## src/rtl/key_scan165_pkg.sv

```systemverilog
// key_scan_pkg: shared constants and helpers for the 74HC165 key scanner.
//   DEF_*        default parameter values for the scanner and debouncer
//   FRAME_STEPS  step count of one scan frame at the default chain length
//   STEP_*       fixed step positions inside a frame
//   phase_e      what the 165 control lines do during a given step
package key_scan_pkg;

    localparam int DEF_DIV_W      = 8;
    localparam int DEF_NKEYS      = 16;
    localparam int DEF_DEB_FRAMES = 4;

    localparam int FRAME_STEPS = 2 + 2 * DEF_NKEYS;

    localparam int STEP_LOAD   = 0;
    localparam int STEP_REL    = 1;
    localparam int STEP_SHIFT0 = 2;

    typedef enum logic [1:0] {
        PH_LOAD,
        PH_REL,
        PH_LOW,
        PH_HIGH
    } phase_e;

    function automatic int frame_steps(input int nkeys);
        return 2 + 2 * nkeys;
    endfunction

    // Shift steps alternate clock-low (even) and clock-high (odd).
    function automatic phase_e step_phase(input int step);
        if (step == STEP_LOAD)
            return PH_LOAD;
        else if (step == STEP_REL)
            return PH_REL;
        else if (((step - STEP_SHIFT0) % 2) == 0)
            return PH_LOW;
        else
            return PH_HIGH;
    endfunction

endpackage

```

## src/rtl/key_scan165_if.sv

```systemverilog
// key_scan165_if: board-side 165 chain lines plus host-side key outputs.
//   sh_ld_n, sh_clk   165 SH/LD and CLK strobes
//   ser_in            QH of the chip nearest the FPGA
//   keys              debounced levels, 1 = pressed
//   key_down/key_up   one-cycle press/release pulses
//   frame_tick        one-cycle pulse per committed raw frame
// master = scanner, slave = board/host side.
interface key_scan165_if
    import key_scan_pkg::*;
#(
    parameter int NKEYS = DEF_NKEYS
);
    logic             sh_ld_n;
    logic             sh_clk;
    logic             ser_in;
    logic [NKEYS-1:0] keys;
    logic [NKEYS-1:0] key_down;
    logic [NKEYS-1:0] key_up;
    logic             frame_tick;

    modport master (
        output sh_ld_n, sh_clk, keys, key_down, key_up, frame_tick,
        input  ser_in
    );

    modport slave (
        input  sh_ld_n, sh_clk, keys, key_down, key_up, frame_tick,
        output ser_in
    );
endinterface

```

## src/rtl/key_scan165_debounce.sv

```systemverilog
// key_debounce: frame-based debouncer.
//   frame     pressed-sense raw frame (1 = pressed)
//   push      one-cycle strobe: shift frame into the history
//   keys      debounced levels
//   key_down  pulse on debounced 0->1, key_up pulse on debounced 1->0
// A key changes level only when every history entry agrees.
module key_debounce
    import key_scan_pkg::*;
#(
    parameter int NKEYS      = DEF_NKEYS,
    parameter int DEB_FRAMES = DEF_DEB_FRAMES
) (
    input  logic             sys_clk,
    input  logic             sys_rst_n,
    input  logic [NKEYS-1:0] frame,
    input  logic             push,
    output logic [NKEYS-1:0] keys,
    output logic [NKEYS-1:0] key_down,
    output logic [NKEYS-1:0] key_up
);

    // History is held in wire polarity so the all-ones reset means released.
    logic [NKEYS-1:0] hist_n [DEB_FRAMES];
    logic             vld_p0;
    logic [NKEYS-1:0] all_on;
    logic [NKEYS-1:0] all_off;

    always_comb begin
        all_on  = '1;
        all_off = '1;
        for (int d = 0; d < DEB_FRAMES; d++) begin
            all_on  = all_on & ~hist_n[d];
            all_off = all_off & hist_n[d];
        end
    end

    always_ff @(posedge sys_clk or negedge sys_rst_n) begin
        if (!sys_rst_n) begin
            for (int d = 0; d < DEB_FRAMES; d++)
                hist_n[d] <= '1;
            vld_p0   <= 1'b0;
            keys     <= '0;
            key_down <= '0;
            key_up   <= '0;
        end else begin
            // p0: history push
            vld_p0 <= push;
            if (push) begin
                hist_n[0] <= ~frame;
                for (int d = 1; d < DEB_FRAMES; d++)
                    hist_n[d] <= hist_n[d-1];
            end
            // p1: level decision on the freshly pushed history
            key_down <= '0;
            key_up   <= '0;
            if (vld_p0) begin
                key_down <= all_on & ~keys;
                key_up   <= all_off & keys;
                keys     <= (keys | all_on) & ~all_off;
            end
        end
    end

endmodule

```

## src/rtl/key_scan165.sv

```systemverilog
// key_scan165: scans a 74HC165 key chain and debounces it.
//   sys_clk, sys_rst_n  clock and asynchronous active-low reset
//   bus (master)        sh_ld_n/sh_clk strobes, ser_in, keys,
//                       key_down/key_up pulses, frame_tick
// A prescaler tick advances a step counter through load, release and
// NKEYS clock-low/clock-high pairs. The counter holds the step that the
// next tick enters, so control outputs are registered from it directly.
module key_scan165
    import key_scan_pkg::*;
#(
    parameter int DIV_W      = DEF_DIV_W,
    parameter int NKEYS      = DEF_NKEYS,
    parameter int DEB_FRAMES = DEF_DEB_FRAMES
) (
    input  logic          sys_clk,
    input  logic          sys_rst_n,
    key_scan165_if.master bus
);

    localparam int N_STEPS = frame_steps(NKEYS);
    localparam int SW      = $clog2(N_STEPS);

    logic [DIV_W-1:0] div_cnt;
    logic             tick;
    logic [SW-1:0]    step;
    logic             primed;
    phase_e           ph;
    logic             ser_p0;
    logic             ser_p1;
    logic [NKEYS-1:0] raw;
    logic             sample;
    logic             push;
    logic             sh_ld_n_r;
    logic             sh_clk_r;
    logic             frame_tick_r;
    logic [NKEYS-1:0] keys_w;
    logic [NKEYS-1:0] down_w;
    logic [NKEYS-1:0] up_w;

    assign tick = &div_cnt;
    assign ph   = step_phase(int'(step));

    // Entering a clock-high step is the tick leaving its clock-low step:
    // QH has settled for a full step and the chain has not yet shifted.
    assign sample = tick && (ph == PH_HIGH);

    // Entering a load after at least one full frame commits that frame.
    // primed keeps the very first load after reset from committing.
    assign push = tick && primed && (ph == PH_LOAD);

    always_ff @(posedge sys_clk or negedge sys_rst_n) begin
        if (!sys_rst_n) begin
            div_cnt      <= '0;
            step         <= '0;
            primed       <= 1'b0;
            ser_p0       <= 1'b0;
            ser_p1       <= 1'b0;
            raw          <= '0;
            sh_ld_n_r    <= 1'b1;
            sh_clk_r     <= 1'b0;
            frame_tick_r <= 1'b0;
        end else begin
            // p0/p1: ser_in synchroniser
            ser_p0 <= bus.ser_in;
            ser_p1 <= ser_p0;

            div_cnt      <= div_cnt + 1'b1;
            frame_tick_r <= push;

            if (tick) begin
                step      <= (step == SW'(N_STEPS - 1)) ? '0 : step + 1'b1;
                primed    <= 1'b1;
                sh_ld_n_r <= (ph != PH_LOAD);
                sh_clk_r  <= (ph == PH_HIGH);
            end

            if (sample)
                raw <= {raw[NKEYS-2:0], ser_p1};
        end
    end

    // Board pull-ups: a pressed key reads 0 on the wire.
    key_debounce #(
        .NKEYS      (NKEYS),
        .DEB_FRAMES (DEB_FRAMES)
    ) u_debounce (
        .sys_clk   (sys_clk),
        .sys_rst_n (sys_rst_n),
        .frame     (~raw),
        .push      (push),
        .keys      (keys_w),
        .key_down  (down_w),
        .key_up    (up_w)
    );

    assign bus.sh_ld_n    = sh_ld_n_r;
    assign bus.sh_clk     = sh_clk_r;
    assign bus.frame_tick = frame_tick_r;
    assign bus.keys       = keys_w;
    assign bus.key_down   = down_w;
    assign bus.key_up     = up_w;

endmodule
```

## src/flat_wrapper.sv

```systemverilog
// flat-port wrapper written by rule: the top's interface ports become plain ports
module key_scan165_flat import key_scan_pkg::*;
#(
    parameter int DIV_W      = DEF_DIV_W,
    parameter int NKEYS      = DEF_NKEYS,
    parameter int DEB_FRAMES = DEF_DEB_FRAMES
)
  (sys_clk, sys_rst_n, bus_sh_ld_n, bus_sh_clk, bus_keys, bus_key_down, bus_key_up, bus_frame_tick, bus_ser_in);
  key_scan165_if #(.NKEYS(NKEYS)) bus_i ();
  input  logic sys_clk;
  input  logic sys_rst_n;
  output wire logic [$bits(bus_i.sh_ld_n)-1:0] bus_sh_ld_n;
  output wire logic [$bits(bus_i.sh_clk)-1:0] bus_sh_clk;
  output wire logic [$bits(bus_i.keys)-1:0] bus_keys;
  output wire logic [$bits(bus_i.key_down)-1:0] bus_key_down;
  output wire logic [$bits(bus_i.key_up)-1:0] bus_key_up;
  output wire logic [$bits(bus_i.frame_tick)-1:0] bus_frame_tick;
  input wire logic [$bits(bus_i.ser_in)-1:0] bus_ser_in;
  assign bus_sh_ld_n = bus_i.sh_ld_n;
  assign bus_sh_clk = bus_i.sh_clk;
  assign bus_keys = bus_i.keys;
  assign bus_key_down = bus_i.key_down;
  assign bus_key_up = bus_i.key_up;
  assign bus_frame_tick = bus_i.frame_tick;
  assign bus_i.ser_in = bus_ser_in;
  key_scan165 #(.DIV_W(DIV_W), .NKEYS(NKEYS), .DEB_FRAMES(DEB_FRAMES)) u_core (.sys_clk(sys_clk), .sys_rst_n(sys_rst_n), .bus(bus_i));
endmodule
```

## config.mk

```make
export PLATFORM = asap7
export DESIGN_NAME = key_scan165_flat
export DESIGN_NICKNAME = d
export VERILOG_FILES = /design/src/rtl/key_scan165_pkg.sv /design/src/rtl/key_scan165_if.sv /design/src/rtl/key_scan165_debounce.sv /design/src/rtl/key_scan165.sv /design/src/flat_wrapper.sv
export SDC_FILE = /design/constraint.sdc
export NUM_CORES = 1
export LEC_CHECK = 0
export ABC_CLOCK_PERIOD_IN_PS = 640
export CORE_MARGIN = 2
export CORE_UTILIZATION = 70
export CORNER = WC
export CTS_BUF_LIST = BUFx4_ASAP7_75t_R
export CTS_CLUSTER_SIZE = 20
export DETAILED_ROUTE_END_ITERATION = 10
export DONT_BUFFER_PORTS = 1
export PLACE_DENSITY = 0.89
export SETUP_SLACK_MARGIN = 40.0
export SLEW_MARGIN = 30
export SYNTH_ARGS = -nofsm -noshare
export SYNTH_HDL_FRONTEND = slang
export SYNTH_SLANG_ARGS = --single-unit
```

## constraint.sdc

```tcl
# times in ps, capacitances in fF
create_clock -name sys_clk -period 640 [get_ports sys_clk]
set_input_delay 32 -clock sys_clk [delete_from_list [all_inputs] [get_ports sys_clk]]
set_output_delay 32 -clock sys_clk [all_outputs]
set_load 0.5 [all_outputs]
```

Word-level counts from Yosys, hierarchy flattened --
Index checks and enable logic that the tools add are counted.
Storage, ports and cells: register bits after elaboration 148, input bits 3, word-level logic and storage cells 55
Operators by class: add/sub/neg operators 3, equal/unequal tests 3, multiplexer cells 6, bitwise gates (word level) 19, reduce and logical (&&, ||, !) cells 8
Operators by type and width (count):
- $and 16x16->16 | 9
- $not 16->16 | 8
- $logic_not 32->1 | 1
- $mux 16 | 2
- $or 16x16->16 | 1
- $add 8x1->8 const B | 1
- $reduce_and 8->1 | 1
- $sub 6x2->7 const B | 1
- $add 6x1->6 const B | 1
- $eq 6x2->1 const B | 1
- $eq 6x6->1 const B | 1
- $logic_not 6->1 | 1
- $mux 6 | 1
- $mux 2 | 2
- $logic_and 1x1->1 | 3
- $eq 2x2->1 const B | 1
- $logic_not 2->1 | 1
- $reduce_bool 2->1 | 1
- $and 1x1->1 | 1
- $mux 1 | 1

Depth between registers and ports, before layout --
Gate-level depths: netlist of the first run.
depth after elaboration 8, depth in mapped cells 7, mapped depth without buffers 4

Cells and area by module --
A second synthesis of the first run with hierarchy kept.
Unflattened totals: cells, all modules 606, area, all modules 93.793 um^2
By module, submodules not included:
- key_debounce | instances 1, cells an instance 483, area each 71.238 um^2, seq. area each 42.836 um^2
- key_scan165 | instances 1, cells an instance 123, area each 22.555 um^2, seq. area each 13.647 um^2

Worst setup path before layout of the first run --
OpenSTA, ideal clock, no wires.
path kind register -> register, from reg u_core.div_cnt[0], to reg u_core.step[4], library setup time 34.4 ps, arrival 416.4 ps, slack 189.2 ps, cell stages (with the launch flop) 7, clock period less this slack 450.8 ps, cell sequence DFFASRHQNx1 > OR5x1 > BUFx3 > OR3x1 > BUFx6f > OR4x1 > XOR2x2
On the way: cells in the longest elaborated chain, start to end 1
RTL lines:
- start: declaration | RTL line key_scan165.sv:23 | logic [DIV_W-1:0] div_cnt;
- start signal: assignment | RTL line key_scan165.sv:67 | div_cnt <= div_cnt + 1'b1;
- $reduce_and 8->1 | RTL line key_scan165.sv:40 | assign tick = &div_cnt;
- end signal: assignment | RTL line key_scan165.sv:71 | step <= (step == SW'(N_STEPS - 1)) ? '0 : step + 1'b1;
- end: declaration | RTL line key_scan165.sv:25 | logic [SW-1:0] step;
Every way passes these cells. A chain may end at the register's enable or synchronous reset.

Worst setup path in the final report of the first run --
from reg u_core.step[1], to reg u_core.u_debounce.hist_n[44] in the netlist's numbering
On the way: cells in the longest elaborated chain, start to end 8, elaborated cells between the ends (all ways) 10, those cells by class 1 x add/sub; 1 x eq/ne; 3 x mux; 1 x bitwise; 4 x reduce/logical
RTL lines:
- $sub 6x2->7 | RTL line key_scan165_pkg.sv:35 | else if (((step - STEP_SHIFT0) % 2) == 0)
- $and 1x1->1 (no source line)
- $logic_not 32->1 | RTL line key_scan165_pkg.sv:35
- $mux 1 | RTL line key_scan165_pkg.sv:35
- $mux 2 | RTL line key_scan165_pkg.sv:33 | else if (step == STEP_REL)
- $mux 2 * | RTL line key_scan165_pkg.sv:31 | if (step == STEP_LOAD)
- $logic_not 2->1 * | RTL line key_scan165.sv:49 | assign push = tick && primed && (ph == PH_LOAD);
- $logic_and 1x1->1 * | RTL line key_scan165.sv:49
- end signal: indexed assignment | RTL line key_scan165_debounce.sv:51 | hist_n[d] <= hist_n[d-1];
- end: declaration | RTL line key_scan165_debounce.sv:23 | logic [NKEYS-1:0] hist_n [DEB_FRAMES];
Every way passes the cells marked *; elsewhere a longest branch is shown, timed or not.

==> reports/results.tsv, run 1 <==
metric	value	unit
status	finished, final reports clean	
worst setup path startpoint	u_core.step[1]$_DFFE_PN0P_	
DR DRC count	0	
Lkg Pwr	1.09	uW
Fill cells	514	
fin util	0.831	
CORE AREA	126	um^2
full die area	239	um^2
worst hold-check path type	in -> async	
WP depth	7	
cells after synthesis	547	
WL final	1.50	mm
termination of the worst setup path	u_core.u_debounce.hist_n[44]$_DFFE_PN1P_	
Final period util	0.804	
footprint of the multi-input gates	30.2	um^2
Max Freq	1940	MHz
Worst R2R End	u_core.u_debounce.hist_n[44]$_DFFE_PN1P_	
ANT cells	0	
Total Power	248	uW
GRT Overall Usage	0.0756	
max_slew headroom	0.322	
final RePlAce weighted congestion	0.528	
CTS tree	built	
Vias	5629	
PortBufs	0	
Max stage delay on crit path	137	ps
CP arrival	613	ps
WL M3	802	um
Routed WL per cell	1.86	um
share of layout cells above drive strength 1	0.145	
most frequent cells in the layout	148 x DFFASRHQNx1, 148 x TIEHIx1, 82 x AOI21x1	
slowest stage cell on the critical path	DFFASRHQNx1	
PD cells	2370	nW/um^2
Startpoint Class	flop	
CTS clk-pin slew, worst paths	35	ps
worst r2r src	u_core.step[1]$_DFFE_PN0P_	
Initial Util	0.730	
First-pass DRT Iterations	4	
maximum VDD drop	1.21	mV
Core Rows	41	
root buffer cell	BUFx4	
die height	15.5	um
critical-path cell list	AND4x1 > AND4x1 > BUFx3 > BUFx10 > BUFx6f > AND3x1 > AOI21x1	
CP most frequent cell	AND4x1	
vias in the first global route	5168	
nets	715	
Cell Area, Synth	92.0	um^2
CTS Buffer Depth	2	
Area Growth Syn to Fin	13.9	%
first-pass GRT wire length	2.46	mm
setup ws final	126	ps
CP Capture Type	flop	
Fin. Hold Viols	0	
critical path data required time	739	ps
DR WL M4	162	um
H-tree Lvls	4	
final period demand of the worst path	514	ps
CP delay by family, top	simple AND/OR/NAND/NOR gates	
Reg2Reg Depth	7	
I/O pin cnt	54	
slew of the pin with the lowest slew margin	217	ps
Routed Antenna Nets	0	
setup violators final	0	
Crit Path Category	reg -> reg	
die width	15.5	um
yosys warns	1	
Register Area	56.1	um^2
Setup Total Neg Slack	0	ps
Buf/Inv on CP	3	
RSZ-0062 raised after global routing	no	
Via density	6.98	
Worst-Skew Late Latency	109	ps
pin count of the biggest net entering global routing	149	
largest fanout on the critical path	27	
post-CTS setup buffer count	0	
Post-Route Skew	7.71	ps
Clock Sinks	148	
Syn Area/Cell	0.168	um^2
total gr overflow	0	
DRT iter0 DRCs	192	
Netlist cell types	25	
register area share after synthesis	0.610	
worst slack at placement	155	ps
reg2reg setup slack	126	ps
WL M2	501	um
fin. max-slew vios	0	
max-cap violation count	0	
dpl hpwl	997	um
clock buffers created by TritonCTS	17	
Yosys reg bits	148	
==> worst min-delay path by stage <==
stage                   start                                  endpoint  slack, ps  depth (start not counted)
floorplan           sys_rst_n            u_core.bus.sh_ld_n$_DFFE_PN1P_        -11                          0
global placement    sys_rst_n  u_core.u_debounce.hist_n[13]$_DFFE_PN1P_          6                          0
detailed placement  sys_rst_n  u_core.u_debounce.hist_n[29]$_DFFE_PN1P_          7                          0
CTS                 sys_rst_n    u_core.u_debounce.key_up[13]$_DFF_PN0_        0.1                          2
global route        sys_rst_n  u_core.u_debounce.hist_n[61]$_DFFE_PN1P_          6                          5
finish              sys_rst_n  u_core.u_debounce.hist_n[61]$_DFFE_PN1P_         15                          5
==> flip-flops by register name (all words and copies together), names as in the netlist <==
register	flops
u_core.u_debounce.keys	16
u_core.div_cnt	8
u_core.raw	16
u_core.u_debounce.hist_n	64
u_core.ser_p0	1
u_core.bus.sh_ld_n	1
u_core.bus.sh_clk	1
u_core.ser_p1	1
u_core.u_debounce.key_up	16
u_core.primed	1
u_core.u_debounce.key_down	16
u_core.step	6
u_core.bus.frame_tick	1
==> per-stage QoR <==
| step | hold WS (ps) | area [um^2] | std cells |
|---|---|---|---|
| 5_1_grt | 5.81 | 105 | 806 |
| 3_3_place_gp | 5.91 | 98.9 | 753 |
| 4_1_cts | 0.114 | 103 | 798 |
| 6_report | 14.7 | 105 | 806 |
| 2_1_floorplan | -10.8 | 98.5 | 694 |
| 3_5_place_dp | 6.86 | 99.8 | 759 |
==> power by group <==
| part | total, uW | internal [uW] | switching [uW] |
|---|---|---|---|
| sequential | 117 | 117 | 0.0570 |
| clock | 119 | 49.1 | 69.4 |
| combinational | 12.4 | 2.25 | 9.36 |
| total | 248 | 168 | 78.8 |
==> synth_stat cells <==
library cell / number / area (um^2)
AND2x2: 19 / 1.66
AND3x1: 81 / 7.09
AND4x1: 18 / 1.84
AND5x1: 1 / 0.117
AO21x1: 17 / 1.49
AOI211x1: 1 / 0.175
AOI21x1: 82 / 9.56
BUFx2: 12 / 0.875
BUFx3: 9 / 0.787
BUFx4f: 5 / 0.583
BUFx6f: 2 / 0.292
DFFASRHQNx1: 148 / 56.1
INVx1: 72 / 3.15
NAND2x1: 3 / 0.262
NOR2x1: 1 / 0.0875
NOR2x2: 1 / 0.146
OA21x2: 17 / 1.74
OAI21x1: 5 / 0.583
OR2x2: 2 / 0.175
OR3x1: 21 / 1.84
OR4x1: 19 / 1.94
OR5x1: 2 / 0.233
TIEHIx1: 1 / 0.0437
XNOR2x2: 1 / 0.160
XOR2x2: 7 / 1.12
==> what timing repair did <==
| action | 4_1_cts | 5_1_grt |
|---|---|---|
| hold endpoints to repair | 149 | 51 |
| setup endpoints to repair | 0 | 0 |
| hold buffers | 8 | 4 |
==> layout make-up <==
| class | count | area share |
|---|---|---|
| flip-flops and latches | 148 | 0.535 |
| multi-input cells | 298 | 0.288 |
| tie cells | 148 | 0.0618 |
| repair buffers | 27 | 0.0356 |
| inverters | 72 | 0.0300 |
| well taps | 82 | 0.0228 |
| clock buffers | 21 | 0.0204 |
| clock inverters | 10 | 0.00584 |
==> kinds of logic after synthesis <==
| logic type | Yosys count | share of synthesized area |
|---|---|---|
| flip-flops | 148 | 0.610 |
| AND/OR/NAND/NOR | 168 | 0.167 |
| XOR/XNOR | 8 | 0.0139 |
| buffers and inverters | 100 | 0.0618 |
| other | 1 | 0.000475 |
| AO/OA/AOI/OAI | 122 | 0.147 |
==> worst min-delay path: stages <==
cell	delay, ps
BUFx2	19
BUFx2	23
BUFx2	23
BUFx2	24
BUFx12	40
==> metal layers <==
layer	share of wire	GRT usage	vias up
M7	0	0	-
M6	0	0	0
M5	0.022	0.0191	0
M4	0.11	0.0286	45
M3	0.53	0.157	418
M2	0.33	0.166	3126
M1	-	-	2040
(Power assumes the default switching activity.)
==> run 2: changes to the inputs <==
Settings changed: ABC_CLOCK_PERIOD_IN_PS 640 to 480, CORE_UTILIZATION 70 to 65, PLACE_DENSITY 0.89 to 0.84.
Clock period 640 ps to 480 ps, I/O delays scaled along.
==> reports/results.tsv, run 2 (synthesis results as in run 1) <==
metric	value	unit
status	finished, final reports clean	
die height	15.9	um
nets	715	
full die area	253	um^2
Worst-Skew Late Latency	110	ps
Vias	5668	
Switching Fraction	0.329	
CP arrival	511	ps
WL M2	487	um
vias in the first global route	5220	
CP Capture Type	flop	
dpl hpwl	1.01	mm
RSZ-0062 raised after global routing	no	
H-tree Lvls	4	
final period demand of the worst path	430	ps
CORE AREA	137	um^2
Core Rows	43	
Startpoint Class	flop	
most frequent cells in the layout	148 x DFFASRHQNx1, 148 x TIEHIx1, 82 x AOI21x1	
max-cap violation count	0	
max_slew headroom	0.437	
CTS tree	built	
Worst R2R End	u_core.step[3]$_DFFE_PN0P_	
Biggest register	u_core.u_debounce.hist_n	
share of total power in the clock network	0.479	
GRT Overall Usage	0.0750	
termination of the worst setup path	u_core.step[3]$_DFFE_PN0P_	
root buffer cell	BUFx4	
worst setup path startpoint	u_core.div_cnt[3]$_DFF_PN0_	
sw power	109	uW
slew of the pin with the lowest slew margin	180	ps
Lkg Pwr	1.06	uW
Via density	6.99	
Fill cells	615	
Routed Antenna Nets	0	
DRT iter0 DRCs	232	
largest fanout on the critical path	6	
ANT cells	0	
PortBufs	0	
Max Freq	2320	MHz
DR WL M4	160	um
Largest register FFs	64	
first-pass GRT wire length	2.48	mm
worst slack at placement	40.1	ps
Area Growth Syn to Fin	13.4	%
maximum VDD drop	1.70	mV
CTS clk-pin slew, worst paths	36	ps
WL M3	822	um
reg2reg setup slack	50	ps
Fin. Hold Viols	0	
WL final	1.51	mm
worst hold-check path type	in -> async	
Post-Route Skew	8.08	ps
Setup Total Neg Slack	0	ps
Comb pwr share	0.048	
clock buffers created by TritonCTS	17	
Clock Sinks	148	
die width	15.9	um
Crit Path Category	reg -> reg	
Routed WL per cell	1.87	um
pin count of the biggest net entering global routing	124	
share of layout cells above drive strength 1	0.149	
setup ws final	49.6	ps
total gr overflow	0	
worst r2r src	u_core.div_cnt[3]$_DFF_PN0_	
setup violators final	0	
I/O pin cnt	54	
Seq pwr share	0.473	
final RePlAce weighted congestion	0.552	
DR DRC count	0	
PD cells	3170	nW/um^2
critical path data required time	561	ps
Min Hold Slack	8.86	ps
fin. max-slew vios	0	
Initial Util	0.670	
CTS Buffer Depth	2	
internal power	221	uW
First-pass DRT Iterations	4	
Final period util	0.897	
Reg2Reg Depth	4	
run 2: cell types whose count changed in the layout (fill, tap and decap cells not counted), sizes merged:
| cell | previous run | this run |
|---|---|---|
| BUF | 48 | 46 |
| INV | 82 | 85 |
run 2: worst min path at each step:
| stage | startpoint | end | slack (ps) | cells past startpoint |
|---|---|---|---|---|
| after floorplan | sys_rst_n | u_core.bus.sh_ld_n$_DFFE_PN1P_ | -19 | 0 |
| after global placement | sys_rst_n | u_core.u_debounce.hist_n[4]$_DFFE_PN1P_ | -0.6 | 0 |
| after detailed placement | sys_rst_n | u_core.u_debounce.hist_n[4]$_DFFE_PN1P_ | -1 | 0 |
| after CTS | sys_rst_n | u_core.div_cnt[6]$_DFF_PN0_ | 8 | 3 |
| after global routing | sys_rst_n | u_core.raw[4]$_DFFE_PN0P_ | 0.6 | 5 |
| final | sys_rst_n | u_core.raw[4]$_DFFE_PN0P_ | 9 | 5 |
run 2: final cells by class:
class	count	area [um^2]	share of cell area
flip-flops and latches	148	56.1	0.538
inverters	72	3.15	0.0302
clock inverters	13	0.860	0.00824
clock buffers	19	1.94	0.0186
well taps	86	2.51	0.0240
multi-input cells	298	30.2	0.290
tie cells	148	6.47	0.0620
repair buffers	27	3.06	0.0293
run 2: routing by layer:
metal	global-route usage	part of all wire	vias to the layer above
M4	0.0267	0.11	55
M3	0.161	0.54	402
M5	0.0211	0.028	0
M6	0	0	0
M7	0	0	-
M2	0.157	0.32	3170
M1	-	-	2041
run 2: what timing repair did:
item                       CTS  global route
pin swaps                    0             0
setup endpoints to repair    2            60
hold buffers                 9             2
setup buffers                0             1
hold endpoints to repair   149            42
run 2: metrics by stage:
step | std cells | cell area (um^2) | utilization | total power [uW]
global route | 811 | 104 | 0.760 | 342
detailed placement | 765 | 99.7 | 0.726 | 167
CTS | 806 | 103 | 0.752 | 329
finish | 811 | 104 | 0.760 | 330
global placement | 763 | 99.5 | 0.724 | 167
floorplan | 694 | 98.5 | - | 167
run 2: power by group through the flow:
stage / clock network [uW] / logic, uW / registers [uW]
2_1_floorplan: 0 / 6.19 / 161
3_3_place_gp: 0 / 6.15 / 161
3_5_place_dp: 0 / 6.16 / 161
4_1_cts: 160 / 13.5 / 156
5_1_grt: 169 / 17.1 / 156
6_report: 158 / 15.8 / 156
run 2: worst max-delay path, cell delays in order (launching register included):
cell and delay (ps):
DFFASRHQNx1 107, OR5x1 97, OR3x2 82, OR3x1 60
XOR2x2 54
==> run 3: changes to the inputs <==
Settings changed: BUFFER_PORTS_ARGS from default to -buffer_cell BUFx2_ASAP7_75t_R, CORE_UTILIZATION 65 to 62, DONT_BUFFER_PORTS 1 to default, RECOVER_POWER from default to 25.
==> reports/results.tsv, run 3 (synthesis results as in run 1) <==
metric	value	unit
status	finished with violations	
failing checks	slew limit	
largest fanout on the critical path	6	
footprint of the multi-input gates	30.2	um^2
Final period util	0.895	
total gr overflow	0	
Register Area	56.1	um^2
ANT cells	0	
reg2reg setup slack	50	ps
max-cap violation count	0	
post-CTS setup buffer count	0	
Startpoint Class	flop	
final period demand of the worst path	430	ps
Fill cells	665	
Core Rows	44	
max_slew headroom	-0.514	
vias in the first global route	5341	
die width	16.2	um
CP arrival	510	ps
WL final	1.52	mm
Placed Cells	824	
RSZ-0062 raised after global routing	yes	
die height	16.2	um
PortBufs	53	
slowest stage cell on the critical path	DFFASRHQNx1	
Buf/Inv on CP	0	
Clock Sinks	148	
root buffer cell	BUFx4	
Post-Layout Cell Count	866	
PD cells	3050	nW/um^2
CORE AREA	144	um^2
share of layout cells above drive strength 1	0.207	
clock buffers created by TritonCTS	17	
full die area	262	um^2
pin count of the biggest net entering global routing	60	
Lkg Pwr	1.15	uW
First-pass DRT Iterations	4	
CTS clk-pin slew, worst paths	34	ps
CP delay by family, top	simple AND/OR/NAND/NOR gates	
H-tree Lvls	4	
GRT Overall Usage	0.0724	
Vias	5820	
worst hold-check path type	in -> reg	
final RePlAce weighted congestion	0.540	
Max stage delay on crit path	111	ps
WP depth	4	
critical-path cell list	OR5x1 > OR3x2 > OR4x1 > XOR2x2	
Post-Route Skew	7.81	ps
setup violators final	0	
first-pass GRT wire length	2.53	mm
Max Freq	2330	MHz
CTS Buffer Depth	2	
Biggest register	u_core.u_debounce.hist_n	
worst r2r src	u_core.div_cnt[2]$_DFF_PN0_	
Crit Path Category	reg -> reg	
Routed Antenna Nets	0	
termination of the worst setup path	u_core.step[4]$_DFFE_PN0P_	
setup ws final	50.3	ps
Routed WL per cell	1.75	um
Largest register FFs	64	
Setup Total Neg Slack	0	ps
maximum VDD drop	1.72	mV
critical path data required time	560	ps
Via density	6.72	
nets	769	
Worst-Skew Late Latency	110	ps
Fin. Hold Viols	0	
CTS tree	built	
Initial Util	0.641	
CP Capture Type	flop	
DR DRC count	0	
Area Growth Syn to Fin	16.7	%
Worst R2R End	u_core.step[4]$_DFFE_PN0P_	
Reg2Reg Depth	4	
worst slack at placement	45.3	ps
most frequent cells in the layout	148 x DFFASRHQNx1, 148 x TIEHIx1, 82 x AOI21x1	
fin. max-slew vios	60	
slew of the pin with the lowest slew margin	485	ps
dpl hpwl	1.04	mm
Total Power	328	uW
I/O pin cnt	54	
DRT iter0 DRCs	215	
worst setup path startpoint	u_core.div_cnt[2]$_DFF_PN0_	
## run 3: cell types whose count changed in the layout (fill, tap and decap cells not counted), moves of 2 or more
cell / delta
INVx3: +3
BUFx6f: -3
BUFx2: +57
BUFx3: +2
INVx2: -3
## run 3: final cells by class
| type | count | share of cell area |
|---|---|---|
| clock buffer | 19 | 0.0181 |
| clock inverter | 12 | 0.00747 |
| inverter | 72 | 0.0293 |
| multi-input combinational | 298 | 0.282 |
| sequential | 148 | 0.522 |
| tap | 88 | 0.0239 |
| tie | 148 | 0.0603 |
| timing repair buffer | 81 | 0.0569 |
## run 3: timing repair
action,4_1_cts,5_1_grt
hold buffers,8,0
endpoints found under the hold margin,60,0
endpoints found under the setup margin,1,17
## run 3: worst reg2reg max path, stage delays in order (launching register included)
cell and delay, ps:
DFFASRHQNx1 111, OR5x1 93, OR3x2 82, OR4x1 64, XOR2x2 53
## run 3: per-layer routing
metal  track usage  vias up  routed length (um)
M7               0        -                   0
M6               0        0                   0
M5          0.0194        0                  32
M4          0.0231       43                 157
M3           0.152      379                 821
M2           0.159     3250                 505
M1               -     2148                   -
## run 3: worst min-delay path by stage
stage / from / endpoint / slack [ps] / cells past startpoint
6_report: bus_ser_in / u_core.ser_p0$_DFF_PN0_ / 16 / 5
5_1_grt: bus_ser_in / u_core.ser_p0$_DFF_PN0_ / 9 / 5
4_1_cts: bus_ser_in / u_core.ser_p0$_DFF_PN0_ / 13 / 5
3_5_place_dp: bus_ser_in / u_core.ser_p0$_DFF_PN0_ / 31 / 1
3_3_place_gp: bus_ser_in / u_core.ser_p0$_DFF_PN0_ / 31 / 1
2_1_floorplan: sys_rst_n / u_core.bus.sh_ld_n$_DFFE_PN1P_ / -19 / 0
## run 3: per-stage QoR
stage / hold slack [ps] / utilization / area, um^2
6_report: 15.6 / 0.747 / 107
5_1_grt: 8.53 / 0.747 / 107
4_1_cts: 13.1 / 0.748 / 107
3_5_place_dp: 31.0 / 0.724 / 104
3_3_place_gp: 30.7 / 0.724 / 104
2_1_floorplan: -18.8 / - / 98.5
## run 3: where the power goes
part | switching [uW] | total, uW | internal [uW]
combinational | 12.4 | 14.3 | 1.08
sequential | 0.0769 | 156 | 156
clock | 95.1 | 157 | 62.0
total | 108 | 328 | 219
